<file path="config.mk">
export PLATFORM = ihp-sg13g2
export DESIGN_NAME = serial_adder_flat
export DESIGN_NICKNAME = d
export VERILOG_FILES = /design/src/rtl/serial_adder_if.sv /design/src/rtl/serial_adder.sv /design/src/flat_wrapper.sv
export SDC_FILE = /design/constraint.sdc
export NUM_CORES = 1
export LEC_CHECK = 0
export BUFFER_PORTS_ARGS = -buffer_cell sg13g2_buf_4
export CORE_MARGIN = 20
export CORE_UTILIZATION = 58
export CTS_BUF_LIST = sg13g2_buf_8
export CTS_CLUSTER_SIZE = 8
export DETAILED_ROUTE_END_ITERATION = 8
export GPL_TIMING_DRIVEN = 0
export PLACE_DENSITY = 0.83
export SYNTH_ARGS = -nofsm -noshare
export SYNTH_HDL_FRONTEND = slang
export SYNTH_SLANG_ARGS = --single-unit
export TNS_END_PERCENT = 30
</file>
<file path="constraint.sdc">
create_clock -name clk -period 1.1 [get_ports clk]
set_input_delay 0.33 -clock clk [delete_from_list [all_inputs] [get_ports clk]]
set_output_delay 0.33 -clock clk [all_outputs]
set_load 0.01 [all_outputs]
</file>
<file path="src/rtl/serial_adder_if.sv">
// serial_adder_if: start/busy/done handshake, operands and result flags of the bit-serial adder.
// master drives the request side; slave (the adder) drives the result side.
interface serial_adder_if #(
   parameter int unsigned WIDTH = 8
);
   logic             start;
   logic             sub;
   logic [WIDTH-1:0] a;
   logic [WIDTH-1:0] b;
   logic             c_in;
   logic             busy;
   logic             done;
   logic [WIDTH-1:0] sum;
   logic             c_out;
   logic             ovf;

   modport master (
      output start, sub, a, b, c_in,
      input  busy, done, sum, c_out, ovf
   );

   modport slave (
      input  start, sub, a, b, c_in,
      output busy, done, sum, c_out, ovf
   );
endinterface

</file>
<file path="src/rtl/serial_adder.sv">
// serial_adder: bit-serial WIDTH-bit add/subtract, one full-adder slice and a carry flop, LSB first.
// Define SERIAL_ADDER_SUB_EN to honour bus.sub; otherwise sub is ignored and only add is built.
module serial_adder #(
   parameter int unsigned WIDTH = 8
) (
   input logic           clk,
   input logic           rst,
   serial_adder_if.slave bus
);

   localparam int unsigned CNT_W = (WIDTH > 1) ? $clog2(WIDTH) : 1;
   localparam logic [CNT_W-1:0] LAST_BIT = CNT_W'(WIDTH - 1);

   typedef enum logic [1:0] {
      IDLE = 2'd0,
      RUN  = 2'd1,
      DONE = 2'd2
   } state_t;

   state_t           state, state_next;
   logic [WIDTH-1:0] sr_a, sr_a_next;
   logic [WIDTH-1:0] sr_b, sr_b_next;
   logic [WIDTH-1:0] res, res_next;
   logic [CNT_W-1:0] cnt, cnt_next;
   logic             carry, carry_next;
   logic             sub_q, sub_next;
   logic [WIDTH-1:0] sum_q, sum_next;
   logic             c_out_q, c_out_next;
   logic             ovf_q, ovf_next;
   logic             busy_q, busy_next;
   logic             done_q, done_next;

   // Operand conditioning at accept time: subtract is a + ~b + 1 with borrow-in folded into carry.
   logic             op_sub;
   logic [WIDTH-1:0] b_load;
   logic             carry_load;

`ifdef SERIAL_ADDER_SUB_EN
   assign op_sub     = bus.sub;
   assign b_load     = bus.b ^ {WIDTH{bus.sub}};
   assign carry_load = bus.c_in ^ bus.sub;
`else
   logic unused_sub;
   assign unused_sub = bus.sub;
   assign op_sub     = 1'b0;
   assign b_load     = bus.b;
   assign carry_load = bus.c_in;
`endif

   // Single full-adder slice on the current LSBs.
   logic             bit_sum;
   logic             bit_carry;
   logic [WIDTH-1:0] res_shift;

   assign bit_sum   = sr_a[0] ^ sr_b[0] ^ carry;
   assign bit_carry = (sr_a[0] & sr_b[0]) | (sr_a[0] & carry) | (sr_b[0] & carry);
   assign res_shift = (res >> 1) | (WIDTH'(bit_sum) << (WIDTH - 1));

   always_ff @(posedge clk) begin
      if (rst) begin
         state   <= IDLE;
         sr_a    <= '0;
         sr_b    <= '0;
         res     <= '0;
         cnt     <= '0;
         carry   <= 1'b0;
         sub_q   <= 1'b0;
         sum_q   <= '0;
         c_out_q <= 1'b0;
         ovf_q   <= 1'b0;
         busy_q  <= 1'b0;
         done_q  <= 1'b0;
      end else begin
         state   <= state_next;
         sr_a    <= sr_a_next;
         sr_b    <= sr_b_next;
         res     <= res_next;
         cnt     <= cnt_next;
         carry   <= carry_next;
         sub_q   <= sub_next;
         sum_q   <= sum_next;
         c_out_q <= c_out_next;
         ovf_q   <= ovf_next;
         busy_q  <= busy_next;
         done_q  <= done_next;
      end
   end

   always_comb begin
      state_next = state;
      sr_a_next  = sr_a;
      sr_b_next  = sr_b;
      res_next   = res;
      cnt_next   = cnt;
      carry_next = carry;
      sub_next   = sub_q;
      sum_next   = sum_q;
      c_out_next = c_out_q;
      ovf_next   = ovf_q;
      busy_next  = 1'b0;
      done_next  = 1'b0;

      case (state)
         IDLE, DONE: begin
            if (bus.start) begin
               sr_a_next  = bus.a;
               sr_b_next  = b_load;
               carry_next = carry_load;
               sub_next   = op_sub;
               cnt_next   = '0;
               state_next = RUN;
               busy_next  = 1'b1;
            end else begin
               state_next = IDLE;
            end
         end
         RUN: begin
            sr_a_next  = sr_a >> 1;
            sr_b_next  = sr_b >> 1;
            carry_next = bit_carry;
            res_next   = res_shift;
            cnt_next   = cnt + CNT_W'(1);
            if (cnt == LAST_BIT) begin
               // carry is the carry into the MSB, bit_carry the carry out of it
               sum_next   = res_shift;
               c_out_next = bit_carry ^ sub_q;
               ovf_next   = carry ^ bit_carry;
               done_next  = 1'b1;
               state_next = DONE;
            end else begin
               busy_next  = 1'b1;
            end
         end
         default: state_next = IDLE;
      endcase
   end

   assign bus.busy  = busy_q;
   assign bus.done  = done_q;
   assign bus.sum   = sum_q;
   assign bus.c_out = c_out_q;
   assign bus.ovf   = ovf_q;

endmodule

</file>
<file path="src/flat_wrapper.sv">
// flat-port wrapper written by rule: the top's interface ports become plain ports
module serial_adder_flat 
#(
   parameter int unsigned WIDTH = 8
)
  (clk, rst, bus_start, bus_sub, bus_a, bus_b, bus_c_in, bus_busy, bus_done, bus_sum, bus_c_out, bus_ovf);
  serial_adder_if #(.WIDTH(WIDTH)) bus_i ();
  input logic clk;
  input logic rst;
  input wire logic [$bits(bus_i.start)-1:0] bus_start;
  input wire logic [$bits(bus_i.sub)-1:0] bus_sub;
  input wire logic [$bits(bus_i.a)-1:0] bus_a;
  input wire logic [$bits(bus_i.b)-1:0] bus_b;
  input wire logic [$bits(bus_i.c_in)-1:0] bus_c_in;
  output wire logic [$bits(bus_i.busy)-1:0] bus_busy;
  output wire logic [$bits(bus_i.done)-1:0] bus_done;
  output wire logic [$bits(bus_i.sum)-1:0] bus_sum;
  output wire logic [$bits(bus_i.c_out)-1:0] bus_c_out;
  output wire logic [$bits(bus_i.ovf)-1:0] bus_ovf;
  assign bus_i.start = bus_start;
  assign bus_i.sub = bus_sub;
  assign bus_i.a = bus_a;
  assign bus_i.b = bus_b;
  assign bus_i.c_in = bus_c_in;
  assign bus_busy = bus_i.busy;
  assign bus_done = bus_i.done;
  assign bus_sum = bus_i.sum;
  assign bus_c_out = bus_i.c_out;
  assign bus_ovf = bus_i.ovf;
  serial_adder #(.WIDTH(WIDTH)) u_core (.clk(clk), .rst(rst), .bus(bus_i));
endmodule
</file>
<file path="ihp-sg13g2_excerpts/config.mk">
# From ihp-sg13g2/config.mk (excerpt)
# The design's config.mk overrides what is set with ?=.
export DONT_USE_CELLS += \
sg13g2_lgcp_1 \
sg13g2_sighold \
sg13g2_slgcp_1 \
sg13g2_dfrbp_2
export IO_PLACER_V ?= Metal2
export IO_PLACER_H ?= Metal3
export MIN_ROUTING_LAYER    ?= Metal2
export MAX_ROUTING_LAYER    ?= Metal5
</file>
<file path="ihp-sg13g2_excerpts/tech.lef">
# From ihp-sg13g2/lef/sg13g2_tech.lef (excerpt)
LAYER Metal2
  TYPE ROUTING ;
  DIRECTION VERTICAL ;
  PITCH 0.48 ;
  WIDTH 0.20 ;
END Metal2
LAYER Metal3
  TYPE ROUTING ;
  DIRECTION HORIZONTAL ;
  PITCH 0.42 ;
  WIDTH 0.20 ;
END Metal3
LAYER Metal4
  TYPE ROUTING ;
  DIRECTION VERTICAL ;
  PITCH 0.48 ;
  WIDTH 0.20 ;
END Metal4
LAYER Metal5
  TYPE ROUTING ;
  DIRECTION HORIZONTAL ;
  PITCH 0.42 ;
  WIDTH 0.20 ;
END Metal5
# From ihp-sg13g2/lef/sg13g2_stdcell.lef (excerpt)
SITE CoreSite
  CLASS CORE ;
  SIZE 0.48 BY 3.78 ;
END CoreSite
</file>
<file path="ihp-sg13g2_excerpts/setRC.tcl">
# From ihp-sg13g2/setRC.tcl (excerpt)
# Resistance in kohm and capacitance in pF, per um of wire. Final timing uses extracted values instead.
set_layer_rc -layer Metal2 -resistance 2.53519E-03 -capacitance 1.69121E-04
set_layer_rc -layer Metal3 -resistance 1.54329E-03 -capacitance 1.82832E-04
set_layer_rc -layer Metal4 -resistance 6.31424E-04 -capacitance 1.66454E-04
set_layer_rc -layer Metal5 -resistance 6.84051E-04 -capacitance 8.57431E-05
set_wire_rc -signal -resistance 2.07259E-03 -capacitance 1.73072E-04
set_wire_rc -clock -resistance 2.48603E-03 -capacitance 1.44812E-04
</file>
<file path="ihp-sg13g2_excerpts/cells.lib">
/* An excerpt, not the whole library; the values are those that the flow read. Cells: for some kinds
   of gate, the type with the most instances after synthesis. It also covers part of the worst setup
   path after synthesis. Some of that path's arcs have their delay table, with only the index points
   near the path's slews and loads. Where several tables fit an arc's edges, the slowest sets its
   delay; tables that set no delay on this path are left out. Everything else is left out. */
/* ihp-sg13g2/lib/sg13g2_stdcell_typ_1p20V_25C.lib */
library (sg13g2_stdcell_typ_1p20V_25C) {
  delay_model : table_lookup;
  capacitive_load_unit (1,pf);
  leakage_power_unit : "1pW";
  time_unit : "1ns";
  voltage_unit : "1V";
  nom_temperature : 25;
  nom_voltage : 1.2;
  operating_conditions (sg13g2_stdcell_typ_1p20V_25C) {
    process : 1;
    temperature : 25;
    voltage : 1.2;
  }
  lu_table_template (TIMING_DELAY_7x7ds1) {
    variable_1 : input_net_transition;
    variable_2 : total_output_net_capacitance;
  }
  cell (sg13g2_buf_8) {
    area : 23.5872;
    pin (X) {
      direction : "output";
      function : "A";
      timing () {
        related_pin : "A";
        timing_sense : positive_unate;
        timing_type : combinational;
        cell_rise (TIMING_DELAY_7x7ds1) {
          index_1 ("0.0186, 0.0966");
          index_2 ("0.001, 0.1872");
          values ( \
            "0.0558704, 0.128711", \
            "0.0936785, 0.167695" \
          );
        }
      }
    }
    pin (A) {
      direction : "input";
      capacitance : 0.00856578;
    }
  }
  cell (sg13g2_dfrbpq_1) {
    area : 48.9888;
    cell_leakage_power : 510.516;
    pin (Q) {
      direction : "output";
      function : "IQ";
    }
    pin (CLK) {
      direction : "input";
      capacitance : 0.00276968;
    }
    pin (D) {
      direction : "input";
      capacitance : 0.00141962;
    }
    pin (RESET_B) {
      direction : "input";
      capacitance : 0.00508666;
    }
    ff (IQ,IQN) {
      clear : "RESET_B'";
      clocked_on : "CLK";
      next_state : "D";
    }
  }
  cell (sg13g2_mux2_1) {
    area : 18.144;
    cell_leakage_power : 246.339;
    pin (X) {
      direction : "output";
      function : "(!S*A0)+(S*A1)";
      timing () {
        related_pin : "S";
        timing_sense : negative_unate;
        timing_type : combinational;
        when : "(A0 * !A1)";
        cell_fall (TIMING_DELAY_7x7ds1) {
          index_1 ("0.0186, 0.0966, 0.174");
          index_2 ("0.001, 0.0234");
          values ( \
            "0.138607, 0.204684", \
            "0.171992, 0.237997", \
            "0.193266, 0.259153" \
          );
        }
      }
    }
    pin (A0) {
      direction : "input";
      capacitance : 0.00278055;
    }
    pin (A1) {
      direction : "input";
      capacitance : 0.00288461;
    }
    pin (S) {
      direction : "input";
      capacitance : 0.00505031;
    }
  }
  cell (sg13g2_nand2_1) {
    area : 7.2576;
    cell_leakage_power : 81.2456;
    pin (Y) {
      direction : "output";
      function : "!(A*B)";
    }
    pin (A) {
      direction : "input";
      capacitance : 0.00288593;
    }
    pin (B) {
      direction : "input";
      capacitance : 0.00297812;
    }
  }
  cell (sg13g2_nor2_1) {
    area : 7.2576;
    cell_leakage_power : 82.9235;
    pin (Y) {
      direction : "output";
      function : "!(A+B)";
    }
    pin (A) {
      direction : "input";
      capacitance : 0.00304068;
    }
    pin (B) {
      direction : "input";
      capacitance : 0.00291906;
    }
  }
  cell (sg13g2_nor2b_2) {
    area : 12.7008;
    pin (Y) {
      direction : "output";
      function : "!(A+!B_N)";
      timing () {
        related_pin : "B_N";
        timing_sense : positive_unate;
        timing_type : combinational;
        cell_rise (TIMING_DELAY_7x7ds1) {
          index_1 ("0.0186, 0.0966");
          index_2 ("0.001, 0.0468, 0.078");
          values ( \
            "0.0785573, 0.213982, 0.30378", \
            "0.116584, 0.252127, 0.34221" \
          );
        }
      }
    }
    pin (A) {
      direction : "input";
      capacitance : 0.00567165;
    }
    pin (B_N) {
      direction : "input";
      capacitance : 0.00268047;
    }
  }
  cell (sg13g2_nor3_2) {
    area : 16.3296;
    pin (Y) {
      direction : "output";
      function : "!(A+B+C)";
      timing () {
        related_pin : "C";
        timing_sense : negative_unate;
        timing_type : combinational;
        cell_fall (TIMING_DELAY_7x7ds1) {
          index_1 ("0.0186, 0.0966");
          index_2 ("0.001, 0.0468");
          values ( \
            "0.0219158, 0.0750388", \
            "0.0433905, 0.121461" \
          );
        }
      }
    }
    pin (A) {
      direction : "input";
      capacitance : 0.00575969;
    }
    pin (B) {
      direction : "input";
      capacitance : 0.0057518;
    }
    pin (C) {
      direction : "input";
      capacitance : 0.00557185;
    }
  }
}
</file>
## After elaboration in Yosys (flattened, before gate mapping)

Cells that the tools add are included.

- Flip-flop bits (word level): 42
- Output and inout port bits: 12
- Word-level logic and storage cells: 48

- Add/subtract/negate cells: 1
- Equality and inequality tests: 5
- Muxes and demuxes: 15
- Bitwise logic cells: 10
- Reduce and logical (&&, ||, !) cells: 6

Operator list:

| kind | number |
|---|---|
| $pmux W8 S2 | 2 |
| $mux W8 | 2 |
| $or A7 B8 Y8 | 1 |
| $pmux W3 S2 | 1 |
| $mux W1 | 5 |
| $pmux W1 S2 | 2 |
| $pmux W2 S2 | 1 |
| $reduce_and A2 Y1 | 2 |
| $reduce_or A2 Y1 | 2 |
| $add A3 B1 Y3 const B | 1 |
| $and A1 B1 Y1 | 3 |
| $eq A3 B3 Y1 const B | 1 |
| $mux W3 | 1 |
| $xor A1 B1 Y1 | 3 |
| $eq A2 B1 Y1 const B | 1 |
| $eq A2 B2 Y1 const B | 1 |
| $logic_not A2 Y1 | 1 |
| $mux W2 | 1 |
| $ne A2 B1 Y1 const B | 1 |
| $ne A2 B2 Y1 const B | 1 |
| $or A1 B1 Y1 | 2 |
| $reduce_bool A2 Y1 | 1 |
| $not A1 Y1 | 1 |

## Logic depth before layout (Yosys ltp)

- Depth in word-level cells: 4
- Depth in mapped cells: 6
- Gate-level depth less buffers: 4

## Worst setup path before layout

OpenSTA, ideal clock, no wires.

- Kind: input -> register
- Start point: input port bus_start
- End point: register u_core.sr_b[3]
- Library setup time: 0.128 ns
- Arrival time: 0.852 ns
- Required time: 0.972 ns
- Setup slack: 0.120 ns
- Stages on the path: 6
- Buffers on the path: 2
- Path through: nor2b_2 buf_8 buf_16 mux2_1 nor2_1 nor3_2

- Longest elaborated chain between the ends: 2

RTL lines:

| what | line | text |
|---|---|---|
| start: declaration | flat_wrapper.sv:10 | `input wire logic [$bits(bus_i.start)-1:0] bus_start;` |
| $ne A2 B2 Y1 (no source line) | -- |  |
| $reduce_and A2 Y1 (no source line) | -- |  |
| end signal: assignment | serial_adder.sv:76 | `sr_b <= sr_b_next;` |
| end: declaration | serial_adder.sv:22 | `logic [WIDTH-1:0] sr_b, sr_b_next;` |

Every way passes these cells.
A chain may end at the register's enable or synchronous reset.

## Worst setup path after layout

Ends and elaborated chain as after synthesis.

## Cells and area after synthesis, for the excerpt's cell types

Instances and area:

| library cell | number | area (µm²) |
|---|---|---|
| dfrbpq_1 | 41 | 2008.5 |
| nor2_1 | 40 | 290.3 |
| nand2_1 | 27 | 196.0 |
| mux2_1 | 14 | 254.0 |
| nor3_2 | 7 | 114.3 |
| buf_8 | 2 | 47.2 |
| nor2b_2 | 1 | 12.7 |
| types not in the excerpt (18) | 68 | 741.9 |
| total | 200 | 3664.9 |

## Cell delays on the worst setup path before layout

OpenSTA, ideal clock, no wires.

- Kind: input -> register
- Arrival at the input port: 0.3300 ns

Arc by arc:

| library cell | timing arc | transitions | input slew (ns) | output load (pF) | arc delay (ns) | arrival at the output (ns) |
|---|---|---|---|---|---|---|
| nor2b_2 | B_N to Y | rise to rise | 0.0000 | 0.0087 | 0.0923 | 0.4223 |
| buf_8 | A to X | rise to rise | 0.0576 | 0.0639 | 0.0996 | 0.5218 |
| buf_16 | A to X | rise to rise | 0.0462 | 0.0430 | 0.0776 | 0.5995 |
| mux2_1 | S to X | rise to fall | 0.0258 | 0.0028 | 0.1472 | 0.7466 |
| nor2_1 | B to Y | fall to rise | 0.0348 | 0.0057 | 0.0688 | 0.8154 |
| nor3_2 | C to Y | rise to fall | 0.0683 | 0.0014 | 0.0362 | 0.8517 |

- Arrival time: 0.8517 ns
- Required time: 0.9716 ns
- Setup slack: 0.1199 ns

==> results.py <==
metrics = {
    "outcome": {
        "status": "finished, final reports clean",
    },
    "synth": {
        "synth_top_area_share_pct": 54.8,
        "synth.cell_area_mm2": 0.00367,
        "netlist_instances": 200,
        "yosysWarningCount": 1,
        "synth.distinct_cells": 25,
        "syn_area_per_cell_um2": 18.3,
        "ys_ff_latch": 41,
        "yosys.area.top_type": "dfrbpq_1",
        "synthTopCellsByArea": "dfrbpq_1, nor2_1, mux2_1, nand2_1, a21oi_1",
        "synth_seq_area_share_pct": 54.8,
    },
    "cts": {
        "cts_tree": "built",
        "cts_buffer_depth": 2,
        "clock_latency_ns": 0.17,
        "cts_buffers": 9,
        "numClockSinks": 41,
        "h-tree-depth": 3,
        "clockRootBuffer": "buf_8",
        "holdBufCountCts": 0,
        "cts.clk_slew.worst_paths_ns": 0.03,
    },
    "timing": {
        "finalSetupViolations": 0,
        "worst_pin_slew_ns": 0.265,
        "hold_violations": 0,
        "timing.final.crit_share_pct": 96.5,
        "skew_ns": 0.00176,
        "drv_fanout": 0,
        "fmax_mhz": 942,
        "grt_setup_unrepaired": "no",
        "slew_headroom_pct": 89.4,
        "final.min_clock_period_ns": 1.06,
        "drv_slew": 0,
        "finalSetupTns_ns": 0,
    },
    "power": {
        "ir_worst_vdd_mv": 8.14,
        "p_leak_nw": 109,
        "pwr_density_cell_mw_per_mm2": 726,
        "p_total_w": 0.00348,
    },
    "finish": {
        "final_cells": 298,
        "drive_gt1_share_pct": 27.5,
        "design_area_mm2": 0.00479,
        "area.sequential_mm2": 0.00201,
        "fill_cells": 249,
        "insertedDiodeCount": 0,
        "area_growth_pct": 30.6,
        "multi_input_area_mm2": 0.00147,
        "nets": 314,
    },
    "global_route": {
        "antenna_found_initial": 0,
        "gr-usage-all-layers_pct": 6.71,
        "grt-ovfl-total": 0,
        "grt_pass1_wl_um": 10600,
        "grt_pass1_vias": 1661,
        "grt_max_degree": 9,
    },
    "hold_path": {
        "hold_start": "u_core.bus.sum[6]",
        "hp-class": "reg2reg",
        "worstHoldPathCells": 2,
        "holdPathEnd": "u_core.bus.sum[6]",
    },
    "route": {
        "drt_first_pass_iters": 4,
        "finalWirelength_um": 6420,
        "drt_iter0_markers": 87,
        "wl_per_cell_um": 21.6,
        "postRouteAntennaNets": 0,
        "via_count": 1514,
        "drc": 0,
        "vias_per_cell": 5.08,
    },
    "setup_path": {
        "cp_cell_sequence": "buf_4 > nor2b_2 > buf_8 > buf_8 > buf_16 > buf_8 > mux2_1 > nor2_1 > nor3_2",
        "reg2reg_slack_ns": 0.09,
        "worstReg2RegEnd": "u_core.bus.sum[3]",
        "ff2ff_path_depth": 6,
        "slowest_delay_ns": 0.16,
        "endpoint_kind": "flop",
        "worst_ep_arrival_time_ns": 1.10,
        "critPathMostFrequentCell": "buf_8",
        "crit_fanout": 8,
        "crit_type": "in2reg",
        "crit_required_ns": 1.14,
        "cp-start-kind": "input pin",
        "reg2reg_from": "u_core.cnt[0]",
        "slowest_stage": "mux2_1",
    },
    "floorplan": {
        "die_width_um": 119,
        "rows": 20,
        "top_level_ports": 33,
        "die_h_um": 119,
        "die_area_mm2": 0.0143,
        "n_tap_cell": 0,
        "initial_core_util_pct": 61.2,
        "core-area_mm2": 0.00599,
    },
    "placement": {
        "postPlaceCellArea_mm2": 0.00448,
        "io_buffers": 30,
        "gp_congestion": 0.487,
        "placedCellCount": 282,
        "dpl.hpwl_um": 5030,
    },
    "flow_run": {
        "maxCapViolCount": 0,
    },
}
-- sequential cells by signal, indices dropped and copies added (netlist names) --
name              cells
u_core.bus.sum        8
u_core.res            7
u_core.bus.ovf        1
u_core.bus.busy       1
u_core.bus.done       1
u_core.sr_b           8
u_core.bus.c_out      1
u_core.state          2
u_core.cnt            3
u_core.sr_a           8
u_core.carry          1
-- worst max-delay path, delay by kind of cell --
family	cells	cell delay, ns
buffers and inverters	5	0.39
AND/OR/NAND/NOR	3	0.22
multiplexers	1	0.16
-- through the flow --
step           util [%]  worst slack, ns  hold slack (ns)
6_report           80.0           0.0384            0.299
5_1_grt            80.0          0.00875            0.313
4_1_cts            79.5           0.0241            0.301
3_5_place_dp       74.8           -0.559            0.293
3_3_place_gp       73.3         -0.00539            0.287
2_1_floorplan         -            0.120            0.273
-- where the power goes --
part / internal, W / total, W / switching, W
Combinational: 0.000165 / 0.000317 / 0.000153
Sequential: 0.00210 / 0.00214 / 0.0000323
Clock: 0.000620 / 0.00102 / 0.000401
Total: 0.00289 / 0.00348 / 0.000586
-- synthesized netlist by cell type --
master    instances
dfrbpq_1         41
nor2_1           40
nand3b_1          2
a21oi_2           7
buf_1             5
nor2_2            3
xnor2_1           3
buf_8             2
o21ai_1           2
nand2_1          27
nor3_1            8
nand2_2           7
buf_16            1
nor3_2            7
nand2b_1          2
buf_4             2
or2_2             1
mux2_1           14
tiehi             1
a22oi_1           4
a21oi_1          14
nor2b_1           1
nand3_1           1
nor2b_2           1
buf_2             4
-- logic make-up after synthesis --
group / share of synthesized area [%]
AND/OR/NAND/NOR: 23.7
flip-flops: 54.8
AO/OA/AOI/OAI: 7.92
multiplexers: 6.93
buffers and inverters: 5.30
XOR/XNOR: 1.19
other: 0.198
-- placed cells by master (no fill, tap or decap), drive strengths merged --
cell type  synthesis  final
buf               14     65
nor2              43     43
dfrbpq            41     41
tiehi              1     41
nand2             34     34
a21oi             21     21
nor3              15     15
mux2              14     14
inv                0      7
a22oi              4      4
xnor2              3      3
nand2b             2      2
nand3b             2      2
o21ai              2      2
nor2b              2      2
nand3              1      1
or2                1      1
-- cell type report --
class / count / area share (%)
Clock inverter: 7 / 0.796
Buffer: 14 / 4.17
Timing Repair Buffer: 42 / 11.8
Tie cell: 41 / 6.21
Sequential cell: 41 / 41.9
Clock buffer: 9 / 4.43
Multi-Input combinational cell: 144 / 30.6
-- worst max path at each step --
stage / slack (ns) / from / endpoint / cells after the start
2_1_floorplan: 0.12 / bus_start / u_core.sr_b[3] / 6
6_report: 0.04 / bus_start / u_core.sr_b[3] / 9
3_5_place_dp: -0.56 / bus_start / u_core.sr_b[2] / 9
4_1_cts: 0.02 / bus_start / u_core.sr_b[2] / 9
3_3_place_gp: -0.005 / bus_start / u_core.sr_b[6] / 7
5_1_grt: 0.009 / bus_start / u_core.sr_b[3] / 9
-- repair_timing --
| action | CTS | global route |
|---|---|---|
| resized for setup | 7 | 7 |
| setup buffers | 0 | 0 |
| endpoints found under the setup margin | 21 | 23 |
| pin swaps | 0 | 1 |
-- layer usage --
layer	vias up	global-route usage (%)	routed length, um
Metal5	-	0	0
Metal4	0	0	42
Metal3	12	9.51	2600
Metal2	659	18.5	3780
Metal1	843	-	-
(Power assumes the default switching activity.)
